$ cat src/rtl/regfile_write_arbiter_if.sv
// Purpose : request and write-port bundle between the two writeback requesters and the register file.
// Latency : n/a (wires only).
// Backpress: reqN_ready is driven by the arbiter (slave) and read by the requesters (master).
// Ports   : req0_* / req1_* valid-ready write requests, wr_* decoder enable/select and data.
interface regfile_write_arbiter_if #(
    parameter int ADDR_W = 5,
    parameter int DATA_W = 32
);
    logic              req0_valid;
    logic [ADDR_W-1:0] req0_addr;
    logic [DATA_W-1:0] req0_data;
    logic              req0_ready;

    logic              req1_valid;
    logic [ADDR_W-1:0] req1_addr;
    logic [DATA_W-1:0] req1_data;
    logic              req1_ready;

    logic              wr_en;
    logic [ADDR_W-1:0] wr_addr;
    logic [DATA_W-1:0] wr_data;
    logic              wr_src;

    // Requester / register-file side.
    modport master (
        output req0_valid, req0_addr, req0_data,
        input  req0_ready,
        output req1_valid, req1_addr, req1_data,
        input  req1_ready,
        input  wr_en, wr_addr, wr_data, wr_src
    );

    // Arbiter side.
    modport slave (
        input  req0_valid, req0_addr, req0_data,
        output req0_ready,
        input  req1_valid, req1_addr, req1_data,
        output req1_ready,
        output wr_en, wr_addr, wr_data, wr_src
    );
endinterface

$ cat src/rtl/regfile_write_arbiter.sv
// Purpose : arbitrates ALU (req0) and load (req1) writebacks onto the single register-file write port.
// Latency : request accepted at edge N drives wr_en during cycle N+1; one write per cycle, no bubble.
// Backpress: reqN_ready = grantN & ~hold; hold freezes the issue stage and forces wr_en low.
// Ports   : clk, reset (async active-high), hold (pipeline stall), bus (slave modport):
//           req0/req1 valid/addr/data/ready, wr_en/wr_addr/wr_data/wr_src to decoder and data input.
module regfile_write_arbiter #(
    parameter int ADDR_W    = 5,
    parameter int DATA_W    = 32,
    parameter int PRIO_MODE = 0,
    parameter int DROP_R0   = 1
) (
    input  logic                    clk,
    input  logic                    reset,
    input  logic                    hold,
    regfile_write_arbiter_if.slave  bus
);

    localparam bit PRIO_FIXED = (PRIO_MODE != 0);
    localparam bit DROP_EN    = (DROP_R0 != 0);

    // One issue-stage entry. r0 is precomputed at load time so the output
    // enable does not need an address compare after the register.
    typedef struct packed {
        logic [ADDR_W-1:0] addr;
        logic [DATA_W-1:0] data;
        logic              src;
        logic              r0;
    } stg_t;

    // Externally visible phase of the write port; STALL depends on hold
    // combinationally, so the phase is decoded from stg_v and hold rather
    // than stored.
    typedef enum logic [1:0] {
        EMPTY = 2'd0,
        ISSUE = 2'd1,
        STALL = 2'd2
    } phase_t;

    stg_t   stg_q;
    stg_t   stg_d;
    logic   stg_v_q;
    logic   stg_v_d;
    // Requester granted on the most recent transfer; reset to 1 so req0
    // takes the first contested slot.
    logic   last_q;
    logic   last_d;
    phase_t phase;

    logic   grant0;
    logic   grant1;
    logic   ready0;
    logic   ready1;
    logic   xfer;
    stg_t   req0_ent;
    stg_t   req1_ent;

    // ------------------------------------------------------------------
    // Grant: a lone valid requester always wins; on contention fixed mode
    // picks req0 and round-robin picks whoever was not granted last.
    // ------------------------------------------------------------------
    always_comb begin
        grant0 = 1'b0;
        grant1 = 1'b0;
        if (bus.req0_valid && bus.req1_valid) begin
            if (PRIO_FIXED || last_q) begin
                grant0 = 1'b1;
            end else begin
                grant1 = 1'b1;
            end
        end else begin
            grant0 = bus.req0_valid;
            grant1 = bus.req1_valid;
        end
    end

    assign ready0 = grant0 & ~hold;
    assign ready1 = grant1 & ~hold;
    // Grants are one-hot and imply valid, so either ready means a transfer.
    assign xfer   = ready0 | ready1;

    assign bus.req0_ready = ready0;
    assign bus.req1_ready = ready1;

    assign req0_ent = '{addr: bus.req0_addr,
                        data: bus.req0_data,
                        src:  1'b0,
                        r0:   (bus.req0_addr == '0)};
    assign req1_ent = '{addr: bus.req1_addr,
                        data: bus.req1_data,
                        src:  1'b1,
                        r0:   (bus.req1_addr == '0)};

    // ------------------------------------------------------------------
    // Phase decode
    // ------------------------------------------------------------------
    always_comb begin
        phase = EMPTY;
        if (stg_v_q) begin
            phase = hold ? STALL : ISSUE;
        end
    end

    // ------------------------------------------------------------------
    // Next-state logic. While hold is high nothing moves, including the
    // round-robin pointer. Without hold the stage either takes the winner
    // or drains; the payload fields are only rewritten on a transfer so
    // wr_addr/wr_data keep showing the last issued write when idle.
    // ------------------------------------------------------------------
    always_comb begin
        stg_v_d = stg_v_q;
        stg_d   = stg_q;
        last_d  = last_q;
        case (phase)
            EMPTY, ISSUE: begin
                if (!hold) begin
                    stg_v_d = xfer;
                    if (ready0) begin
                        stg_d  = req0_ent;
                        last_d = 1'b0;
                    end else if (ready1) begin
                        stg_d  = req1_ent;
                        last_d = 1'b1;
                    end
                end
            end
            STALL: begin
                stg_v_d = stg_v_q;
            end
            default: begin
                stg_v_d = stg_v_q;
            end
        endcase
    end

    // ------------------------------------------------------------------
    // State registers; reset discards any in-flight write.
    // ------------------------------------------------------------------
    always_ff @(posedge clk or posedge reset) begin
        if (reset) begin
            stg_v_q <= 1'b0;
            stg_q   <= '0;
            last_q  <= 1'b1;
        end else begin
            stg_v_q <= stg_v_d;
            stg_q   <= stg_d;
            last_q  <= last_d;
        end
    end

    // ------------------------------------------------------------------
    // Write port. An R0 write still occupies its slot but never enables
    // the decoder, so the hardwired-zero register is never disturbed.
    // ------------------------------------------------------------------
    assign bus.wr_en   = (phase == ISSUE) & ~(DROP_EN & stg_q.r0);
    assign bus.wr_addr = stg_q.addr;
    assign bus.wr_data = stg_q.data;
    assign bus.wr_src  = stg_q.src;

endmodule

$ cat src/flat_wrapper.sv
// flat-port wrapper written by rule: the top's interface ports become plain ports
module regfile_write_arbiter_flat 
#(
    parameter int ADDR_W    = 5,
    parameter int DATA_W    = 32,
    parameter int PRIO_MODE = 0,
    parameter int DROP_R0   = 1
)
  (clk, reset, hold, bus_req0_valid, bus_req0_addr, bus_req0_data, bus_req0_ready, bus_req1_valid, bus_req1_addr, bus_req1_data, bus_req1_ready, bus_wr_en, bus_wr_addr, bus_wr_data, bus_wr_src);
  regfile_write_arbiter_if #(.ADDR_W(ADDR_W), .DATA_W(DATA_W)) bus_i ();
  input  logic clk;
  input  logic reset;
  input  logic hold;
  input wire logic [$bits(bus_i.req0_valid)-1:0] bus_req0_valid;
  input wire logic [$bits(bus_i.req0_addr)-1:0] bus_req0_addr;
  input wire logic [$bits(bus_i.req0_data)-1:0] bus_req0_data;
  output wire logic [$bits(bus_i.req0_ready)-1:0] bus_req0_ready;
  input wire logic [$bits(bus_i.req1_valid)-1:0] bus_req1_valid;
  input wire logic [$bits(bus_i.req1_addr)-1:0] bus_req1_addr;
  input wire logic [$bits(bus_i.req1_data)-1:0] bus_req1_data;
  output wire logic [$bits(bus_i.req1_ready)-1:0] bus_req1_ready;
  output wire logic [$bits(bus_i.wr_en)-1:0] bus_wr_en;
  output wire logic [$bits(bus_i.wr_addr)-1:0] bus_wr_addr;
  output wire logic [$bits(bus_i.wr_data)-1:0] bus_wr_data;
  output wire logic [$bits(bus_i.wr_src)-1:0] bus_wr_src;
  assign bus_i.req0_valid = bus_req0_valid;
  assign bus_i.req0_addr = bus_req0_addr;
  assign bus_i.req0_data = bus_req0_data;
  assign bus_req0_ready = bus_i.req0_ready;
  assign bus_i.req1_valid = bus_req1_valid;
  assign bus_i.req1_addr = bus_req1_addr;
  assign bus_i.req1_data = bus_req1_data;
  assign bus_req1_ready = bus_i.req1_ready;
  assign bus_wr_en = bus_i.wr_en;
  assign bus_wr_addr = bus_i.wr_addr;
  assign bus_wr_data = bus_i.wr_data;
  assign bus_wr_src = bus_i.wr_src;
  regfile_write_arbiter #(.ADDR_W(ADDR_W), .DATA_W(DATA_W), .PRIO_MODE(PRIO_MODE), .DROP_R0(DROP_R0)) u_core (.clk(clk), .reset(reset), .hold(hold), .bus(bus_i));
endmodule
$ cat config.mk
export PLATFORM = asap7
export DESIGN_NAME = regfile_write_arbiter_flat
export DESIGN_NICKNAME = d
export VERILOG_FILES = /design/src/rtl/regfile_write_arbiter_if.sv /design/src/rtl/regfile_write_arbiter.sv /design/src/flat_wrapper.sv
export SDC_FILE = /design/constraint.sdc
export NUM_CORES = 1
export LEC_CHECK = 0
export ABC_CLOCK_PERIOD_IN_PS = 295
export BUFFER_PORTS_ARGS = -buffer_cell BUFx2_ASAP7_75t_R
export CAP_MARGIN = 5
export CORE_MARGIN = 3
export CORE_UTILIZATION = 39
export CORNER = TC
export DETAILED_ROUTE_END_ITERATION = 10
export PLACE_DENSITY = 0.66
export SLEW_MARGIN = 30
export SYNTH_ARGS = -nofsm -noshare
export SYNTH_HDL_FRONTEND = slang
export SYNTH_SLANG_ARGS = --single-unit
$ cat constraint.sdc
# times in ps, capacitances in fF
create_clock -name clk -period 295 [get_ports clk]
set_input_delay 59 -clock clk [delete_from_list [all_inputs] [get_ports clk]]
set_output_delay 59 -clock clk [all_outputs]
set_load 2 [all_outputs]
==> results of run 1 <==
flip-flops by register name, indices dropped and copies added, names as in the netlist:
register / cells
u_core.last_q: 1
u_core.bus.wr_addr: 5
u_core.stg_v_q: 1
u_core.bus.wr_src: 1
u_core.bus.wr_data: 32
u_core.stg_q: 1
final cells by class:
class / instances / area (sq um) / area share, %
Clock buffer: 8 / 0.991 / 1.71
Inverter: 43 / 1.92 / 3.31
Multi-Input combinational cell: 162 / 24.9 / 42.9
Sequential cell: 41 / 15.5 / 26.7
Tap cell: 82 / 2.39 / 4.11
Tie cell: 41 / 1.79 / 3.09
Timing Repair Buffer: 135 / 10.5 / 18.1
metal layers:
layer  up-vias  global-route usage [%]  routed length (microns)
M1        1296                       -                        -
M2        1803                    9.24                      418
M3         216                    9.03                      535
M4         103                    3.05                      180
M5           8                    4.22                      168
M6           4                       0                        0
M7           -                       0                        0
cell families after synthesis:
| kind of cell | after synthesis |
|---|---|
| buf+inv | 117 |
| compound gates | 116 |
| simple gates | 46 |
| flops | 41 |
| other cells | 1 |
worst register-to-register path: stages (launching register included):
cell,delay (ps)
DFFASRHQNx1,81
NAND2x2,22
BUFx3,33
BUFx6f,36
AND4x1,48
OA31x2,28
metrics by stage:
stage	setup slack [ps]	instance area [sq um]	power, mW
after CTS	19.9	58.1	0.497
after global placement	51.2	57.0	0.379
after detailed placement	45.1	57.0	0.382
after floorplan	66.0	51.7	0.357
final	22.8	58.1	0.492
after global routing	13.8	58.1	0.511
final timing paths:
check                                           startpoint                                  to  slack, ps  cells after the start
worst min-delay path                                 reset  u_core.bus.wr_data[12]$_DFFE_PP0P_         14                      2
worst max register to register   u_core.last_q$_DFFE_PP1P_   u_core.bus.wr_data[7]$_DFFE_PP0P_         30                      5
worst min register to register  u_core.stg_v_q$_DFFE_PP0P_          u_core.stg_v_q$_DFFE_PP0P_         58                      1
max in group asynchronous                            reset  u_core.bus.wr_data[17]$_DFFE_PP0P_        203                      3
min in group clk                          bus_req1_addr[3]         u_core.stg_q[0]$_DFFE_PP0P_         36                      3
worst max-delay path             u_core.last_q$_DFFE_PP1P_                      bus_req1_ready         23                      2
synth_stat cells:
cell,number,share of area [%]
OR5x1,2,0.47
BUFx2,48,7.0
INVx2,2,0.23
AND3x1,2,0.35
BUFx5,3,0.70
INVx1,41,3.6
AO21x1,39,6.8
BUFx12f,8,4.2
OA211x2,1,0.23
OA31x2,74,32
BUFx3,8,1.4
AND2x4,1,0.29
TIEHIx1,1,0.088
AND4x1,38,7.8
OAI21x1,1,0.23
OR2x6,1,0.35
NAND2x2,2,0.58
BUFx6f,3,0.88
AOI221x1,1,0.41
BUFx4f,4,0.93
DFFASRHQNx1,41,31
power groups by stage:
stage	combinational, mW	sequential, mW	clock (mW)
3_3_place_gp	0.197	0.182	0
5_1_grt	0.208	0.179	0.124
2_1_floorplan	0.175	0.181	0
4_1_cts	0.200	0.178	0.119
6_report	0.197	0.178	0.118
3_5_place_dp	0.200	0.182	0
what timing repair did:
action | in CTS | in global routing
endpoints found under the setup margin | 1 | 0
setup buffers | 1 | 0
hold endpoints to repair | 0 | 0
==> flow_results.xml, run 1 <==
<?xml version="1.0" encoding="UTF-8"?>
<metrics>
  <group name="status">
    <metric name="outcome" unit="">finished, final reports clean</metric>
  </group>
  <group name="finish">
    <metric name="area_delta_synth_final" unit="%">16.3</metric>
    <metric name="n_fill_cell" unit="">674</metric>
    <metric name="drive_gt1_share" unit="%">52.3</metric>
    <metric name="design.final.nets" unit="">508</metric>
    <metric name="finish.cell_count_without_fillers" unit="">512</metric>
    <metric name="antennaDiodeCount" unit="">0</metric>
    <metric name="most-common-layout-cells" unit="">BUFx2 (120), OA31x2 (74), DFFASRHQNx1 (41), TIEHIx1 (41), INVx1 (40)</metric>
    <metric name="layout.core_utilization" unit="%">46.5</metric>
    <metric name="final_common_cell" unit="">BUFx2</metric>
  </group>
  <group name="power_and_ir_drop">
    <metric name="cell_internal_pwr" unit="uW">330</metric>
    <metric name="combPwrFrac" unit="%">39.9</metric>
    <metric name="power.share.switching" unit="%">32.8</metric>
    <metric name="leakage" unit="nW">35.3</metric>
    <metric name="sequentialPowerShare" unit="%">36.1</metric>
    <metric name="p_clk_share" unit="%">23.9</metric>
    <metric name="worst_case_vdd_ir_drop" unit="uV">4010</metric>
    <metric name="power.net_switching" unit="uW">162</metric>
    <metric name="power_density" unit="mW/mm^2">8460</metric>
  </group>
  <group name="sta">
    <metric name="finalSetupViolCount" unit="">0</metric>
    <metric name="clock_skew" unit="ps">3.31</metric>
    <metric name="hold_violations" unit="">0</metric>
    <metric name="fin_crit_sh" unit="%">92.3</metric>
    <metric name="fin_hold_ws" unit="ps">14.4</metric>
    <metric name="clock.fmax" unit="GHz">3.67</metric>
    <metric name="worst_slew_margin_rel" unit="%">70.0</metric>
    <metric name="layout_min_cycle_time" unit="ps">272</metric>
    <metric name="slew_viol_final" unit="">0</metric>
    <metric name="finalSetupTns" unit="ps">0</metric>
    <metric name="grt_setup_unrepaired" unit="">false</metric>
    <metric name="worstMarginPinSlew" unit="ps">95.9</metric>
  </group>
  <group name="synth">
    <metric name="synth_xor_area_share" unit="%">0</metric>
    <metric name="largest_family_of_logic_cells_by_synthesized_area" unit="">compound AO/OA/AOI/OAI gates</metric>
    <metric name="yosysSeqAreaShare" unit="%">31.1</metric>
    <metric name="syn-cell-area" unit="sq um">50.0</metric>
    <metric name="synth-compound-area-share" unit="%">40.1</metric>
    <metric name="yosysWarnings" unit="">1</metric>
    <metric name="ys_seq_elements" unit="">41</metric>
    <metric name="syn_avg_cell_area" unit="sq um">0.156</metric>
    <metric name="synth_cells" unit="">321</metric>
    <metric name="post_synth_and_or_nand_nor_area_fraction" unit="%">9.80</metric>
    <metric name="synth.distinct_cells" unit="">21</metric>
    <metric name="post_synth_fa_ha_maj_area_fraction" unit="%">0</metric>
  </group>
  <group name="global_route">
    <metric name="grt_pass1_vias" unit="">3360</metric>
    <metric name="grt_start_max_net_pins" unit="">40</metric>
    <metric name="remaining_overflow_grt" unit="">0</metric>
    <metric name="grt_usage" unit="%">5.12</metric>
    <metric name="grt_pass1_wl" unit="mm">1.92</metric>
  </group>
  <group name="route">
    <metric name="pre_antenna_drt_iters" unit="">3</metric>
    <metric name="detail_route.wl_per_cell" unit="microns">2.54</metric>
    <metric name="initial_drc_count" unit="">107</metric>
    <metric name="route.detailed.drc" unit="">0</metric>
    <metric name="vias" unit="">3430</metric>
    <metric name="drt-vias-per-instance" unit="">6.70</metric>
    <metric name="ant_nets" unit="">0</metric>
    <metric name="finalWirelength" unit="mm">1.30</metric>
  </group>
  <group name="setup_path">
    <metric name="critical_path.startpoint_type" unit="">register</metric>
    <metric name="critPathArrivalTime" unit="ps">213</metric>
    <metric name="path_buf_inv" unit="">1</metric>
    <metric name="critical_path_class" unit="">reg2out</metric>
    <metric name="critPathRequiredTime" unit="ps">236</metric>
    <metric name="worstPathCellList" unit="">OA211x2, BUFx2</metric>
    <metric name="worst_path_max_delay_cell" unit="">DFFASRHQNx1</metric>
    <metric name="critPathTopFamily" unit="">flip-flops</metric>
    <metric name="worst_setup_path_end_kind" unit="">primary output</metric>
    <metric name="timing.critical_path.slowest_cell_delay" unit="ps">81</metric>
    <metric name="crit_path_max_fanout" unit="">4</metric>
  </group>
  <group name="placement">
    <metric name="portBuffers" unit="">119</metric>
    <metric name="gp_congestion" unit="">0.547</metric>
    <metric name="dp_hpwl" unit="mm">1.04</metric>
    <metric name="dpl_cells" unit="">503</metric>
  </group>
  <group name="flow_run">
    <metric name="max_cap_violations" unit="">0</metric>
  </group>
  <group name="die">
    <metric name="floorplan.initialDensity" unit="%">40.0</metric>
    <metric name="placeableCoreArea" unit="sq um">125</metric>
    <metric name="boundaryPins" unit="">120</metric>
    <metric name="area_of_the_die" unit="sq um">300</metric>
    <metric name="chipHeight" unit="microns">17.3</metric>
    <metric name="die_x" unit="microns">17.3</metric>
    <metric name="std_cell_rows" unit="">41</metric>
  </group>
  <group name="clock_tree">
    <metric name="cts_root_buf" unit="">BUFx4</metric>
    <metric name="tritoncts" unit="">done</metric>
    <metric name="clk_latency" unit="ps">57</metric>
    <metric name="cts.path.max_buffers" unit="">2</metric>
    <metric name="ctsResizeCount" unit="">0</metric>
    <metric name="cts.htree.levels" unit="">2</metric>
    <metric name="cts.reportedPaths.clkPinSlew" unit="ps">25</metric>
    <metric name="cts.sink_count" unit="">41</metric>
    <metric name="holdBufCountCts" unit="">0</metric>
    <metric name="tritoncts_buffers" unit="">5</metric>
  </group>
  <group name="hold_path">
    <metric name="timing.hold.worst.class" unit="">in2async</metric>
  </group>
</metrics>
No activity file was read; power rests on OpenSTA's default activity.
==> inputs of run 2 (changes only) <==
--- a/config.mk
+++ b/config.mk
@@ -9,10 +9,10 @@
 export BUFFER_PORTS_ARGS = -buffer_cell BUFx2_ASAP7_75t_R
 export CAP_MARGIN = 5
 export CORE_MARGIN = 3
-export CORE_UTILIZATION = 39
+export CORE_UTILIZATION = 53
 export CORNER = TC
 export DETAILED_ROUTE_END_ITERATION = 10
-export PLACE_DENSITY = 0.66
+export PLACE_DENSITY = 0.84
 export SLEW_MARGIN = 30
 export SYNTH_ARGS = -nofsm -noshare
 export SYNTH_HDL_FRONTEND = slang
==> run 2 against run 1 <==
Sequential power hardly changed. First-iteration DRC count is 56% lower. Fmax is 1.4% lower. Worst hold slack better by 5.5 ps. Count of clock-buffer cells in the layout is 2 lower. Global-route usage is 0.88 points higher. Wire length is 3.5% lower. Power is 8.2% lower. Worst setup slack worse by 3.8 ps. Core utilization is 16 points higher. Die area is 18% lower. Flip-flop and latch count stayed put. Largest power group unchanged.
==> flow_results.xml, run 2 (synthesis gave the netlist of run 1 again) <==
<?xml version="1.0" encoding="UTF-8"?>
<metrics>
  <group name="status">
    <metric name="outcome" unit="">finished, final reports clean</metric>
  </group>
  <group name="route">
    <metric name="pre_antenna_drt_iters" unit="">2</metric>
    <metric name="wl_m3" unit="microns">511</metric>
    <metric name="wl_m2" unit="microns">386</metric>
    <metric name="drt-vias-per-instance" unit="">6.86</metric>
    <metric name="vias" unit="">3404</metric>
    <metric name="routed-wl-m4" unit="microns">184</metric>
    <metric name="ant_nets" unit="">0</metric>
    <metric name="detail_route.wl_per_cell" unit="microns">2.53</metric>
    <metric name="route.detailed.drc" unit="">0</metric>
    <metric name="finalWirelength" unit="mm">1.26</metric>
    <metric name="initial_drc_count" unit="">47</metric>
  </group>
  <group name="sta">
    <metric name="finalSetupViolCount" unit="">0</metric>
    <metric name="worstMarginPinSlew" unit="ps">131</metric>
    <metric name="fin_hold_ws" unit="ps">19.9</metric>
    <metric name="clock_skew" unit="ps">6.22</metric>
    <metric name="finalSetupTns" unit="ps">0</metric>
    <metric name="slew_viol_final" unit="">0</metric>
    <metric name="clock.fmax" unit="GHz">3.62</metric>
    <metric name="postLayoutSetupSlackWorst" unit="ps">19.0</metric>
    <metric name="worst_slew_margin_rel" unit="%">59.2</metric>
    <metric name="fin_crit_sh" unit="%">93.5</metric>
    <metric name="hold_violations" unit="">0</metric>
    <metric name="grt_setup_unrepaired" unit="">false</metric>
    <metric name="layout_min_cycle_time" unit="ps">276</metric>
  </group>
  <group name="finish">
    <metric name="n_fill_cell" unit="">463</metric>
    <metric name="area_delta_synth_final" unit="%">14.1</metric>
    <metric name="drive_gt1_share" unit="%">51.9</metric>
    <metric name="most-common-layout-cells" unit="">BUFx2 (125), OA31x2 (74), DFFASRHQNx1 (41), TIEHIx1 (41), INVx1 (40)</metric>
    <metric name="design.final.nets" unit="">504</metric>
    <metric name="multiInputGateArea" unit="sq um">24.9</metric>
    <metric name="largest_reg_flops" unit="">32</metric>
    <metric name="final_common_cell" unit="">BUFx2</metric>
    <metric name="seqCellArea" unit="sq um">15.5</metric>
    <metric name="antennaDiodeCount" unit="">0</metric>
  </group>
  <group name="setup_path">
    <metric name="worst_path_max_delay_cell" unit="">DFFASRHQNx1</metric>
    <metric name="critical_path.startpoint_type" unit="">register</metric>
    <metric name="worstPathCellList" unit="">OA211x2, BUFx2</metric>
    <metric name="critPathRequiredTime" unit="ps">236</metric>
    <metric name="timing.critical_path.slowest_cell_delay" unit="ps">87</metric>
    <metric name="critPathTopFamily" unit="">flip-flops</metric>
    <metric name="path_buf_inv" unit="">1</metric>
    <metric name="critPathArrivalTime" unit="ps">217</metric>
    <metric name="worst_setup_path_end_kind" unit="">primary output</metric>
    <metric name="critical_path_class" unit="">reg2out</metric>
    <metric name="crit_path_max_fanout" unit="">4</metric>
  </group>
  <group name="clock_tree">
    <metric name="tritoncts" unit="">done</metric>
    <metric name="clk_latency" unit="ps">56</metric>
    <metric name="cts_root_buf" unit="">BUFx2</metric>
    <metric name="cts.reportedPaths.clkPinSlew" unit="ps">41</metric>
    <metric name="cts.path.max_buffers" unit="">2</metric>
    <metric name="tritoncts_buffers" unit="">5</metric>
    <metric name="cts.htree.levels" unit="">2</metric>
    <metric name="ctsResizeCount" unit="">0</metric>
    <metric name="cts.sink_count" unit="">41</metric>
  </group>
  <group name="global_route">
    <metric name="grt_start_max_net_pins" unit="">50</metric>
    <metric name="grt_pass1_vias" unit="">3307</metric>
    <metric name="grt_pass1_wl" unit="mm">1.85</metric>
    <metric name="remaining_overflow_grt" unit="">0</metric>
    <metric name="grt_usage" unit="%">6.00</metric>
  </group>
  <group name="die">
    <metric name="placeableCoreArea" unit="sq um">91.3</metric>
    <metric name="area_of_the_die" unit="sq um">247</metric>
    <metric name="chipHeight" unit="microns">15.7</metric>
    <metric name="boundaryPins" unit="">120</metric>
    <metric name="floorplan.initialDensity" unit="%">54.7</metric>
    <metric name="die_x" unit="microns">15.7</metric>
    <metric name="std_cell_rows" unit="">35</metric>
  </group>
  <group name="power_and_ir_drop">
    <metric name="worst_case_vdd_ir_drop" unit="uV">2660</metric>
    <metric name="power_density" unit="mW/mm^2">7910</metric>
    <metric name="leakage" unit="nW">34.1</metric>
  </group>
  <group name="hold_path">
    <metric name="timing.hold.worst.class" unit="">in2async</metric>
  </group>
  <group name="flow_run">
    <metric name="max_cap_violations" unit="">0</metric>
  </group>
  <group name="placement">
    <metric name="gp_congestion" unit="">0.520</metric>
    <metric name="portBuffers" unit="">119</metric>
    <metric name="dp_hpwl" unit="microns">997</metric>
    <metric name="preCtsSetupSlack" unit="ps">34.0</metric>
  </group>
</metrics>
==> run 2: routing by layer <==
layer  track usage (%)  part of all wire, %  vias up
M4                3.82                   15       71
M2                10.7                   31     1826
M5                5.25                   14        0
M1                   -                    -     1288
M3                10.2                   41      219
M6                   0                    0        0
M7                   0                    0        -
==> run 2: stage by stage <==
step | power (mW) | area [sq um] | cells | utilization [%]
4_1_cts | 0.456 | 57.0 | 496 | 62.4
2_1_floorplan | 0.357 | 51.7 | 361 | -
3_3_place_gp | 0.375 | 56.3 | 487 | 61.7
3_5_place_dp | 0.378 | 56.3 | 487 | 61.7
6_report | 0.451 | 57.0 | 496 | 62.4
5_1_grt | 0.469 | 57.0 | 496 | 62.4
==> run 2: report_power, final <==
part / internal (mW) / total, mW / switching [mW]
Combinational: 0.0961 / 0.195 / 0.0985
Sequential: 0.169 / 0.177 / 0.00782
Clock: 0.0239 / 0.0797 / 0.0557
==> run 2: layout make-up <==
type	instances	share of cell area [%]
clock buffers	6	0.767
clock inverters	2	0.307
inverters	43	3.37
multi-input cells	162	43.7
flip-flops and latches	41	27.2
well taps	70	3.58
tie cells	41	3.14
repair buffers	131	17.9
==> run 2: worst paths after layout <==
kind	start	end	slack (ps)	cells past startpoint
setup / recovery	u_core.last_q$_DFFE_PP1P_	bus_req1_ready	19	2
hold / removal	reset	u_core.bus.wr_addr[0]$_DFFE_PP0P_	20	2
setup reg to reg	u_core.last_q$_DFFE_PP1P_	u_core.bus.wr_data[20]$_DFFE_PP0P_	28	5
hold reg to reg	u_core.stg_v_q$_DFFE_PP0P_	u_core.stg_v_q$_DFFE_PP0P_	57	1
max in group asynchronous	reset	u_core.bus.wr_data[17]$_DFFE_PP0P_	197	3
min in group clk	bus_req1_addr[3]	u_core.stg_q[0]$_DFFE_PP0P_	31	3
==> run 2: repair_timing <==
action | 4_1_cts | 5_1_grt
hold buffers | 0 | 0
setup endpoints to repair | 1 | 0
setup buffers | 1 | 0
==> inputs of run 3 (changes only) <==
--- a/config.mk
+++ b/config.mk
@@ -8,7 +8,7 @@
 export ABC_CLOCK_PERIOD_IN_PS = 295
 export BUFFER_PORTS_ARGS = -buffer_cell BUFx2_ASAP7_75t_R
 export CAP_MARGIN = 5
-export CORE_MARGIN = 3
+export CORE_MARGIN = 0.5
 export CORE_UTILIZATION = 53
 export CORNER = TC
 export DETAILED_ROUTE_END_ITERATION = 10
==> run 3 against run 2 <==
First-iteration DRC count rose by 60%. Worst hold slack improved by 0.083 ps. Die area decreased by 54%. Clock skew fell by 2.2 ps. Register-to-register slack improved by 9.7 ps. Fmax up 2.3%. Global-route usage increased by 4.4 points. Core utilization increased by 0.16 points. Sequential power about the same. Flip-flop and latch count unchanged. Via count hardly changed. Combinational power is essentially flat.
==> flow_results.xml, run 3 (synthesis gave the netlist of run 1 again) <==
<?xml version="1.0" encoding="UTF-8"?>
<metrics>
  <group name="sta">
    <metric name="clock.fmax" unit="GHz">3.71</metric>
    <metric name="layout_min_cycle_time" unit="ps">270</metric>
    <metric name="finalSetupViolCount" unit="">0</metric>
    <metric name="hold_violations" unit="">0</metric>
    <metric name="grt_setup_unrepaired" unit="">false</metric>
    <metric name="slew_viol_final" unit="">0</metric>
    <metric name="worstMarginPinSlew" unit="ps">135</metric>
    <metric name="fin_hold_ws" unit="ps">20.0</metric>
    <metric name="worst_slew_margin_rel" unit="%">57.9</metric>
    <metric name="fin_crit_sh" unit="%">91.5</metric>
    <metric name="finalSetupTns" unit="ps">0</metric>
    <metric name="clock_skew" unit="ps">3.98</metric>
  </group>
  <group name="route">
    <metric name="route.detailed.drc" unit="">0</metric>
    <metric name="pre_antenna_drt_iters" unit="">3</metric>
    <metric name="detail_route.wl_per_cell" unit="microns">1.91</metric>
    <metric name="ant_nets" unit="">0</metric>
    <metric name="vias" unit="">3403</metric>
    <metric name="initial_drc_count" unit="">75</metric>
    <metric name="drt-vias-per-instance" unit="">6.83</metric>
    <metric name="finalWirelength" unit="microns">950</metric>
  </group>
  <group name="global_route">
    <metric name="grt_pass1_wl" unit="mm">1.51</metric>
    <metric name="grt_pass1_vias" unit="">3447</metric>
    <metric name="remaining_overflow_grt" unit="">0</metric>
    <metric name="grt_usage" unit="%">10.4</metric>
    <metric name="grt_start_max_net_pins" unit="">45</metric>
  </group>
  <group name="clock_tree">
    <metric name="holdBufCountCts" unit="">0</metric>
    <metric name="cts.reportedPaths.clkPinSlew" unit="ps">37</metric>
    <metric name="cts.path.max_buffers" unit="">2</metric>
    <metric name="cts.sink_count" unit="">41</metric>
    <metric name="cts.htree.levels" unit="">2</metric>
    <metric name="tritoncts" unit="">done</metric>
    <metric name="clk_latency" unit="ps">52</metric>
    <metric name="cts_root_buf" unit="">BUFx2</metric>
    <metric name="tritoncts_buffers" unit="">5</metric>
  </group>
  <group name="hold_path">
    <metric name="timing.hold.worst.class" unit="">in2async</metric>
  </group>
  <group name="setup_path">
    <metric name="worstReg2RegStart" unit="">u_core.last_q$_DFFE_PP1P_</metric>
    <metric name="rr_endpoint" unit="">u_core.bus.wr_data[17]$_DFFE_PP0P_</metric>
    <metric name="critPathArrivalTime" unit="ps">211</metric>
    <metric name="crit_path_max_fanout" unit="">4</metric>
    <metric name="critPathRequiredTime" unit="ps">236</metric>
    <metric name="worst_setup_path_end_kind" unit="">primary output</metric>
    <metric name="worst-r2r-setup-slack" unit="ps">38</metric>
    <metric name="worst-r2r-cell-count" unit="">5</metric>
    <metric name="critical_path_class" unit="">reg2out</metric>
    <metric name="critical_path.startpoint_type" unit="">register</metric>
  </group>
  <group name="finish">
    <metric name="design.final.nets" unit="">507</metric>
    <metric name="most-common-layout-cells" unit="">BUFx2 (125), OA31x2 (74), DFFASRHQNx1 (41), TIEHIx1 (41), INVx1 (40)</metric>
    <metric name="antennaDiodeCount" unit="">0</metric>
    <metric name="area_delta_synth_final" unit="%">14.4</metric>
    <metric name="finish.cell_count_without_fillers" unit="">498</metric>
    <metric name="n_fill_cell" unit="">449</metric>
    <metric name="largest_reg_flops" unit="">32</metric>
    <metric name="drive_gt1_share" unit="%">52.1</metric>
    <metric name="final_common_cell" unit="">BUFx2</metric>
  </group>
  <group name="power_and_ir_drop">
    <metric name="cell_internal_pwr" unit="uW">299</metric>
    <metric name="power.net_switching" unit="uW">156</metric>
    <metric name="totalPowerFinal" unit="uW">455</metric>
    <metric name="power_density" unit="mW/mm^2">7960</metric>
    <metric name="power.share.switching" unit="%">34.3</metric>
    <metric name="combPwrFrac" unit="%">42.7</metric>
    <metric name="sequentialPowerShare" unit="%">39.0</metric>
    <metric name="p_clk_share" unit="%">18.3</metric>
    <metric name="worst_case_vdd_ir_drop" unit="uV">2370</metric>
    <metric name="leakage" unit="nW">34.3</metric>
  </group>
  <group name="die">
    <metric name="placeableCoreArea" unit="sq um">91.3</metric>
    <metric name="die_x" unit="microns">10.7</metric>
    <metric name="area_of_the_die" unit="sq um">115</metric>
    <metric name="chipHeight" unit="microns">10.7</metric>
    <metric name="boundaryPins" unit="">120</metric>
    <metric name="floorplan.initialDensity" unit="%">54.7</metric>
    <metric name="std_cell_rows" unit="">35</metric>
  </group>
  <group name="flow_run">
    <metric name="max_cap_violations" unit="">0</metric>
  </group>
  <group name="placement">
    <metric name="gp_congestion" unit="">0.583</metric>
    <metric name="dpl_cells" unit="">490</metric>
    <metric name="dp_hpwl" unit="microns">711</metric>
    <metric name="portBuffers" unit="">119</metric>
  </group>
  <group name="status">
    <metric name="outcome" unit="">finished, final reports clean</metric>
  </group>
</metrics>
run 3: through the flow:
stage / setup WS [ps] / utilization (%) / cell area (sq um)
after CTS: 23.8 / 62.6 / 57.2
after detailed placement: 18.7 / 61.8 / 56.5
after global placement: 24.4 / 61.8 / 56.5
after floorplan: 66.0 / - / 51.7
final: 25.2 / 62.6 / 57.2
after global routing: 16.5 / 62.6 / 57.2
run 3: how the worst max path moves through the flow:
stage	slack (ps)	startpoint	to
detailed placement	19	bus_req0_valid	u_core.bus.wr_data[30]$_DFFE_PP0P_
global route	16	u_core.last_q$_DFFE_PP1P_	bus_req1_ready
CTS	24	u_core.last_q$_DFFE_PP1P_	bus_req1_ready
finish	25	u_core.last_q$_DFFE_PP1P_	bus_req1_ready
floorplan	66	u_core.last_q$_DFFE_PP1P_	bus_req0_ready
global placement	24	bus_req0_valid	u_core.bus.wr_data[24]$_DFFE_PP0P_
run 3: routing by layer:
layer  vias up  GRT usage [%]  share of wire [%]  wire length, microns
M2        1781           23.6                 36                   338
M3         256           21.2                 49                   461
M6           0              0                  0                     0
M5           0           3.78                5.1                    48
M7           -              0                  0                     0
M1        1293              -                  -                     -
M4          73           2.45                 11                   101
run 3: repair_timing:
item | CTS | global route
hold endpoints to repair | 0 | 0
gates resized for setup | 0 | 0
setup buffers | 1 | 0
setup endpoints to repair | 1 | 0
run 3: cell type report:
class                      count  area [sq um]  area share [%]
multi-input combinational    162          24.9            43.6
sequential                    41          15.5            27.2
timing repair buffer         134          10.3            18.1
tap                           70          2.04            3.57
inverter                      43          1.92            3.37
tie                           41          1.79            3.14
clock buffer                   7         0.612            1.07
run 3: power groups by stage:
stage	clock network (mW)	registers [mW]	logic, mW
floorplan	0	0.181	0.175
global placement	0	0.182	0.192
detailed placement	0	0.182	0.194
CTS	0.0838	0.178	0.195
global route	0.0880	0.179	0.203
finish	0.0832	0.177	0.195
run 3: worst max-delay path, stage by stage, from the launching register on:
cell and delay, ps:
DFFASRHQNx1 84, OA211x2 48, BUFx2 26
